`config.mk`:
```
export PLATFORM = asap7
export DESIGN_NAME = shift_right_seq
export DESIGN_NICKNAME = d
export VERILOG_FILES = /design/src/rtl/mips_shift_pkg.sv /design/src/rtl/shift_right_step.sv /design/src/rtl/shift_right_seq.sv
export SDC_FILE = /design/constraint.sdc
export NUM_CORES = 1
export LEC_CHECK = 0
export ABC_AREA = 1
export ABC_CLOCK_PERIOD_IN_PS = 271
export BUFFER_PORTS_ARGS = -buffer_cell BUFx2_ASAP7_75t_R
export CORE_MARGIN = 2
export CORE_UTILIZATION = 50
export CORNER = TC
export CTS_BUF_LIST = BUFx4_ASAP7_75t_R BUFx8_ASAP7_75t_R
export DETAILED_ROUTE_END_ITERATION = 10
export PLACE_DENSITY = 0.88
export SETUP_SLACK_MARGIN = 5.0
export SYNTH_ARGS = -nofsm -noshare
export SYNTH_HDL_FRONTEND = slang
export SYNTH_SLANG_ARGS = --single-unit
```
`constraint.sdc`:
```
# times in ps, capacitances in fF
create_clock -name clk -period 271 [get_ports clk]
set_clock_uncertainty 15 [all_clocks]
set_input_delay 13.55 -clock clk [delete_from_list [all_inputs] [get_ports clk]]
set_output_delay 13.55 -clock clk [all_outputs]
set_load 5 [all_outputs]
```
`src/rtl/mips_shift_pkg.sv`:
```
// Shared types and constants for the sequential MIPS right shifter.
// Holds the FSM encoding and the legal per-cycle step sizes.
package mips_shift_pkg;

  typedef enum logic [1:0] {
    IDLE  = 2'd0,
    SHIFT = 2'd1,
    DONE  = 2'd2
  } shr_state_t;

  localparam int WIDTH_DEF   = 32;
  localparam int SHAMT_W_DEF = 5;

  localparam int STEP_SET [4] = '{1, 2, 4, 8};

  function automatic bit step_legal(int s);
    bit ok;
    ok = 1'b0;
    for (int i = 0; i < 4; i++) begin
      if (STEP_SET[i] == s) ok = 1'b1;
    end
    return ok;
  endfunction

endpackage

```
`src/rtl/shift_right_step.sv`:
```
// One cycle of right shift by k (1..STEP) with a fixed fill bit.
// k == 0 passes work through unchanged.
module shift_right_step
  import mips_shift_pkg::*;
#(
  parameter int WIDTH = WIDTH_DEF,
  parameter int STEP  = 1,
  parameter int KW    = $clog2(STEP + 1)
) (
  input  logic [WIDTH-1:0] work,
  input  logic             fill,
  input  logic [KW-1:0]    k,
  output logic [WIDTH-1:0] nxt,
  output logic             last
);

  logic [WIDTH-1:0] ones;

  always_comb begin
    ones = '1;
    nxt  = work;
    last = 1'b0;
    for (int j = 1; j <= STEP; j++) begin
      if (k == KW'(j)) begin
        nxt  = (work >> j) |
               (fill ? ~(ones >> j) : '0);
        last = work[j-1];
      end
    end
  end

endmodule

```
`src/rtl/shift_right_seq.sv`:
```
// Multi-cycle SRL/SRA shifter, STEP bits per cycle,
// valid/ready on both sides; result held until consumed.
module shift_right_seq
  import mips_shift_pkg::*;
#(
  parameter int WIDTH   = WIDTH_DEF,
  parameter int SHAMT_W = SHAMT_W_DEF,
  parameter int STEP    = 1
) (
  input  logic               clk,
  input  logic               rst_n,
  input  logic               in_valid,
  output logic               in_ready,
  input  logic [WIDTH-1:0]   in_data,
  input  logic [SHAMT_W-1:0] in_shamt,
  input  logic               in_arith,
  output logic               out_valid,
  input  logic               out_ready,
  output logic [WIDTH-1:0]   out_data,
  output logic               out_last_bit,
  output logic               busy
);

  localparam int KW = $clog2(STEP + 1);

  if (!step_legal(STEP)) begin : g_bad_step
    $error("shift_right_seq: STEP must be 1, 2, 4 or 8");
  end

  shr_state_t         state;
  shr_state_t         state_nxt;
  logic [WIDTH-1:0]   work;
  logic [SHAMT_W-1:0] rem;
  logic               fill;
  logic               last_bit;
  logic [KW-1:0]      k;
  logic [WIDTH-1:0]   step_work;
  logic               step_last;
  logic               accept;

  assign accept = in_valid && (state == IDLE);

  // Final step may be shorter than STEP.
  always_comb begin
    k = KW'(STEP);
    if (rem < SHAMT_W'(STEP)) k = KW'(rem);
  end

  shift_right_step #(
    .WIDTH (WIDTH),
    .STEP  (STEP),
    .KW    (KW)
  ) u_step (
    .work (work),
    .fill (fill),
    .k    (k),
    .nxt  (step_work),
    .last (step_last)
  );

  always_ff @(posedge clk or negedge rst_n) begin
    if (!rst_n) state <= IDLE;
    else        state <= state_nxt;
  end

  always_comb begin
    state_nxt = state;
    unique case (state)
      IDLE: begin
        if (in_valid) begin
          if (in_shamt == '0) state_nxt = DONE;
          else                state_nxt = SHIFT;
        end
      end
      SHIFT: begin
        if (rem == SHAMT_W'(k)) state_nxt = DONE;
      end
      DONE: begin
        if (out_ready) state_nxt = IDLE;
      end
      default: state_nxt = IDLE;
    endcase
  end

  always_comb begin
    in_ready  = (state == IDLE);
    out_valid = (state == DONE);
    busy      = (state != IDLE);
  end

  always_ff @(posedge clk or negedge rst_n) begin
    if (!rst_n) begin
      work     <= '0;
      rem      <= '0;
      fill     <= 1'b0;
      last_bit <= 1'b0;
    end else if (accept) begin
      work     <= in_data;
      rem      <= in_shamt;
      fill     <= in_arith & in_data[WIDTH-1];
      last_bit <= 1'b0;
    end else if (state == SHIFT) begin
      work     <= step_work;
      rem      <= rem - SHAMT_W'(k);
      last_bit <= step_last;
    end
  end

  assign out_data     = work;
  assign out_last_bit = last_bit;

endmodule

```
# == Yosys cells after proc, flatten, opt, wreduce, memory -nomap -nowiden ==
# Cells that the tools add are included.
# word_totals
reg_bits,41
latch_bits,0
ramBits,0
rom_bits,0
input_bits,42
output_inout_bits,36
wordCells,38
memories,0
# classes
addsub,1
multipliers,0
n_div,0
magnitude_cmp,1
n_eq_ne,6
shift,0
muxes,15
bitwise_logic,2
n_reduce_logical,8
# op_table
operator,count
32-bit 2-to-1 mux,4
31-bit by 32-bit OR with 32-bit output,1
5-bit 2-to-1 mux,2
2-bit 2-to-1 mux,4
2-bit one-hot mux with 3 select lines,1
2-bit nonzero test,3
5-bit by 1-bit == test with 1-bit output,1
5-bit zero test,1
5-bit by 1-bit less-than comparator with 1-bit output (second input constant),1
5-bit by 1-bit subtractor with 5-bit output,1
1-bit 2-to-1 mux,4
2-bit inequality test (second input constant),2
3-bit AND reduction,1
2-bit by 1-bit == test with 1-bit output (second input constant),1
2-bit == test (second input constant),1
2-bit zero test,1
2-bit by 1-bit inequality test with 1-bit output (second input constant),1
2-bit AND reduction,1
1-bit bitwise AND,1
1-bit logical AND,1

# == Logic depth before layout (Yosys ltp) ==
# depth
word_depth,5
depth_mapped,9
depth_no_buf,7

# == By module ==
# A second synthesis with hierarchy kept.
# hier_totals
hier_cells,319
hier_area_um2,46.671
# modules_own_cells
module,n_inst,cells_per_inst,area_each_um2,seq_area_each_um2
shift_right_seq,1,214,33.009,15.542
shift_right_step,1,105,13.661,0.000

# == Least setup slack after synthesis ==
# No wires, ideal clock.
# synth_path
path_kind,register to register
startpoint,reg rem[3]
endpoint,reg work[29] (netlist: out_data[29])
setup_ps,27.9
arrival_time_ps,244.0
required_time_ps,228.1
slack_ps,-15.9
path_stages_with_launch,7
path_buffers,1
period_less_slack_ps,286.9
path_cell_list,DFFASRHQNx1 -> NAND2x1 -> NOR2x2 -> AOI21x1 -> BUFx2 -> AOI21x1 -> OAI21x1
# synth_between
elab_chain_cells,4
# synth_rtl
element,line_no,text
start: declaration,shift_right_seq.sv:33,logic [SHAMT_W-1:0] rem;
start signal: assignment,shift_right_seq.sv:99,rem <= in_shamt;
start signal: assignment,shift_right_seq.sv:104,rem <= rem - SHAMT_W'(k);
5-bit by 1-bit less-than comparator with 1-bit output,shift_right_seq.sv:46,if (rem < SHAMT_W'(STEP)) k = KW'(rem);
1-bit 2-to-1 mux,shift_right_seq.sv:46,
2-bit nonzero test (no source line),--,
2-bit AND reduction (no source line),--,
end signal: assignment,shift_right_seq.sv:98,work <= in_data;
end signal: assignment,shift_right_seq.sv:103,work <= step_work;
end: declaration,shift_right_seq.sv:32,logic [WIDTH-1:0] work;
# Every way passes these cells.
# A chain may end at the register's enable or synchronous reset.

# == Worst setup path after layout ==
# layout_path
startpoint,reg state[1]
endpoint,reg work[25] (netlist: out_data[25])
# layout_between
elab_chain_cells,4
elab_cells_between_ends,7
cone_classes,1 x eq/ne; 1 x mux; 5 x reduce/logical
# layout_rtl
element,line_no,text
start: declaration,shift_right_seq.sv:30,shr_state_t state;
start signal: assignment,shift_right_seq.sv:63,else state <= state_nxt;
2-bit zero test,shift_right_seq.sv:41,assign accept = in_valid && (state == IDLE);
1-bit logical AND,shift_right_seq.sv:41,
2-bit nonzero test (no source line),--,
2-bit AND reduction (no source line),--,
# Several ways; a longest one is shown, not always the timed one.

==> results.py <==
metrics = {
    "outcome": {
        "status": "finished with violations",
        "failed_checks": "hold timing, setup timing",
    },
    "power": {
        "vdd_drop_max_mv": 7.66,
        "power_density_nw_per_um2": 25600,
        "power.leakage_nw": 37.2,
    },
    "place": {
        "dpl.hpwl_um": 632,
        "gp_congestion": 0.575,
        "portBuffers": 77,
        "pre_cts_slack_ps": -0.594,
        "dp_cells": 434,
    },
    "timing": {
        "finalCritPeriodShare_pct": 101,
        "fin_tns_setup_ps": -5.06,
        "rsz0062_at_grt": "yes",
        "max_slew_margin_pct": 42.6,
        "hold_violations": 1,
        "tightest_slew_ps": 184,
        "worst_slack_ps": -3.13,
        "period_needed_ps": 274,
        "holdWs_ps": -0.181,
        "fmaxAchievable_mhz": 3650,
        "slew_violations": 0,
        "setup_violations": 2,
    },
    "final_layout": {
        "final_util_pct": 75.9,
        "drive_gt1_share_pct": 48.1,
        "layout.nets": 505,
        "n_fill_cell": 341,
        "final_cells": 524,
        "syn2layout_area_growth_pct": 43.3,
        "diodes": 0,
    },
    "clocking": {
        "cts_tree": "built",
        "cts_buffer_depth": 2,
        "clkSlewWorstSetupHoldPaths_ps": 24,
        "cts.sinks": 41,
        "root_buffer": "BUFx4",
        "htreeDepth": 2,
        "cts_buffers": 5,
        "clk_latency_ps": 57,
    },
    "route": {
        "wl_um": 875,
        "via_per_inst": 5.83,
        "drc": 0,
        "first_iter_violations": 88,
        "vias": 3056,
        "ant_nets": 0,
        "wire_per_inst_um": 1.67,
        "first_pass_iters": 4,
    },
    "synthesis": {
        "seq_area_frac_synth_pct": 43.0,
        "synth-main-ff-cell": "DFFASRHQNx1",
        "synth_top_area_share_pct": 43.0,
        "syn_area_per_cell_um2": 0.139,
        "syn_inst": 259,
        "ys_warn_count": 1,
        "netlist_top_cells_count": "45 x OAI21x1, 44 x INVx1, 41 x DFFASRHQNx1",
        "synth_cell_types": 24,
        "synth_area_leaders": "DFFASRHQNx1 43%, OAI21x1 15%, AOI21x1 11%",
        "yosysMostFrequentCell": "OAI21x1",
        "synth_top_area_cell": "DFFASRHQNx1",
        "netlist_area_um2": 36.1,
        "synth-seq-cells": 41,
        "synthArstFlopShare_pct": 100,
    },
    "worst_setup_path": {
        "worstPathArrival_ps": 296,
        "rr_endpoint": "out_data[25]",
        "worstSetupPathType": "flip-flop to flip-flop",
        "cp-start-kind": "flip-flop",
        "endpoint_kind": "flip-flop",
        "regToRegStartpoint": "state[1]",
        "r2r_cells": 7,
        "cp_data_required_time_ps": 293,
        "timing.reg2reg.setup_slack_ps": -3,
        "crit_path_max_fanout": 30,
    },
    "floorplan": {
        "io_pins": 78,
        "die_w_um": 12.5,
        "core_um2": 68.2,
        "start_util_pct": 52.9,
        "die_y_um": 12.5,
        "rows": 30,
        "design.die.area_um2": 156,
    },
    "global_route": {
        "track_usage_pct": 7.12,
        "grt_pass1_wl_um": 1440,
        "grt_max_degree": 42,
        "first_global_vias": 3001,
        "gr-total-overflow": 0,
    },
    "min_path": {
        "worstHoldPathType": "primary input to async pin",
    },
    "run": {
        "drv_cap": 0,
    },
}
what timing repair did:
action	in CTS	in global routing
pin swaps	0	2
hold buffers	79	1
endpoints found under the setup margin	30	34
setup buffers	1	1
hold endpoints to repair	81	1
resized for setup	1	6
flip-flops by register name, indices dropped and copies added (netlist names):
signal,cells
fill,1
out_last_bit,1
state,2
rem,5
out_data,32
kinds of logic (layout without fill, tap and decap cells):
| logic type | Yosys count | count (layout) | share of synthesized area, % |
|---|---|---|---|
| compound gates | 92 | 92 | 29.4 |
| simple gates | 64 | 64 | 16.7 |
| buf+inv | 61 | 226 | 10.8 |
| flops | 41 | 41 | 43.0 |
| other cells | 1 | 41 | 0.121 |
power breakdown:
group	internal [W]	total, W	switching [W]
sequential	0.000305	0.000380	0.0000748
combinational	0.000301	0.000835	0.000534
clock	0.0000537	0.000111	0.0000574
per-layer routing:
metal | track usage [%] | routed length, um | vias up
M3 | 14.3 | 425 | 197
M1 | - | - | 1182
M4 | 3.96 | 112 | 47
M7 | 0 | 0 | -
M5 | 2.21 | 43 | 0
M2 | 14.3 | 294 | 1630
M6 | 0 | 0 | 0
how the worst max path moves through the flow:
stage / start / end
3_3_place_gp: state[1] / out_data[10]
3_5_place_dp: state[1] / out_data[10]
6_report: state[1] / out_data[25]
5_1_grt: state[1] / out_data[13]
2_1_floorplan: rem[3] / out_data[29]
4_1_cts: state[1] / out_data[25]
through the flow:
step | area, um2 | hold WS, ps | power [W]
2_1_floorplan | 37.9 | -22.6 | 0.00105
3_3_place_gp | 44.7 | 22.5 | 0.00117
3_5_place_dp | 44.7 | 23.2 | 0.00118
4_1_cts | 51.4 | 2.26 | 0.00132
5_1_grt | 51.8 | 1.81 | 0.00138
6_report | 51.8 | -0.181 | 0.00133
placed cells by master (no fill, tap or decap), types with 2 or more instances in the layout:
| cell type | Yosys | final |
|---|---|---|
| OAI22x1 | 3 | 3 |
| TIEHIx1 | 1 | 41 |
| NAND2x2 | 2 | 3 |
| AOI21x1 | 34 | 34 |
| AND2x2 | 30 | 30 |
| AO21x1 | 6 | 6 |
| BUFx10 | 0 | 2 |
| NOR2x2 | 4 | 4 |
| DFFASRHQNx1 | 41 | 41 |
| BUFx3 | 6 | 12 |
| BUFx2 | 4 | 157 |
| INVx3 | 2 | 3 |
| OAI21x1 | 45 | 45 |
| OA21x2 | 3 | 3 |
| INVx1 | 44 | 44 |
| OR3x1 | 3 | 3 |
| NOR2x1 | 12 | 12 |
| BUFx4 | 0 | 6 |
| NAND2x1 | 10 | 9 |
critical path, stage by stage, from the launching register on:
cell and delay [ps]:
DFFASRHQNx1 81, INVx3 19, NOR2x2 15, INVx3 15, AOI21x1 18, NOR2x2 28
INVx8 20, OAI21x1 24
layout make-up:
cell class                      instances  area, um2  area share, %
Clock buffer                            7      0.787           1.52
Clock inverter                          1     0.0729          0.141
Inverter                               47       2.22           4.28
Multi-Input combinational cell        156       16.7           32.3
Sequential cell                        41       15.5           30.0
Tap cell                               60       1.75           3.38
Tie cell                               41       1.79           3.46
Timing Repair Buffer                  171       12.9           24.9
(Power assumes the default switching activity.)
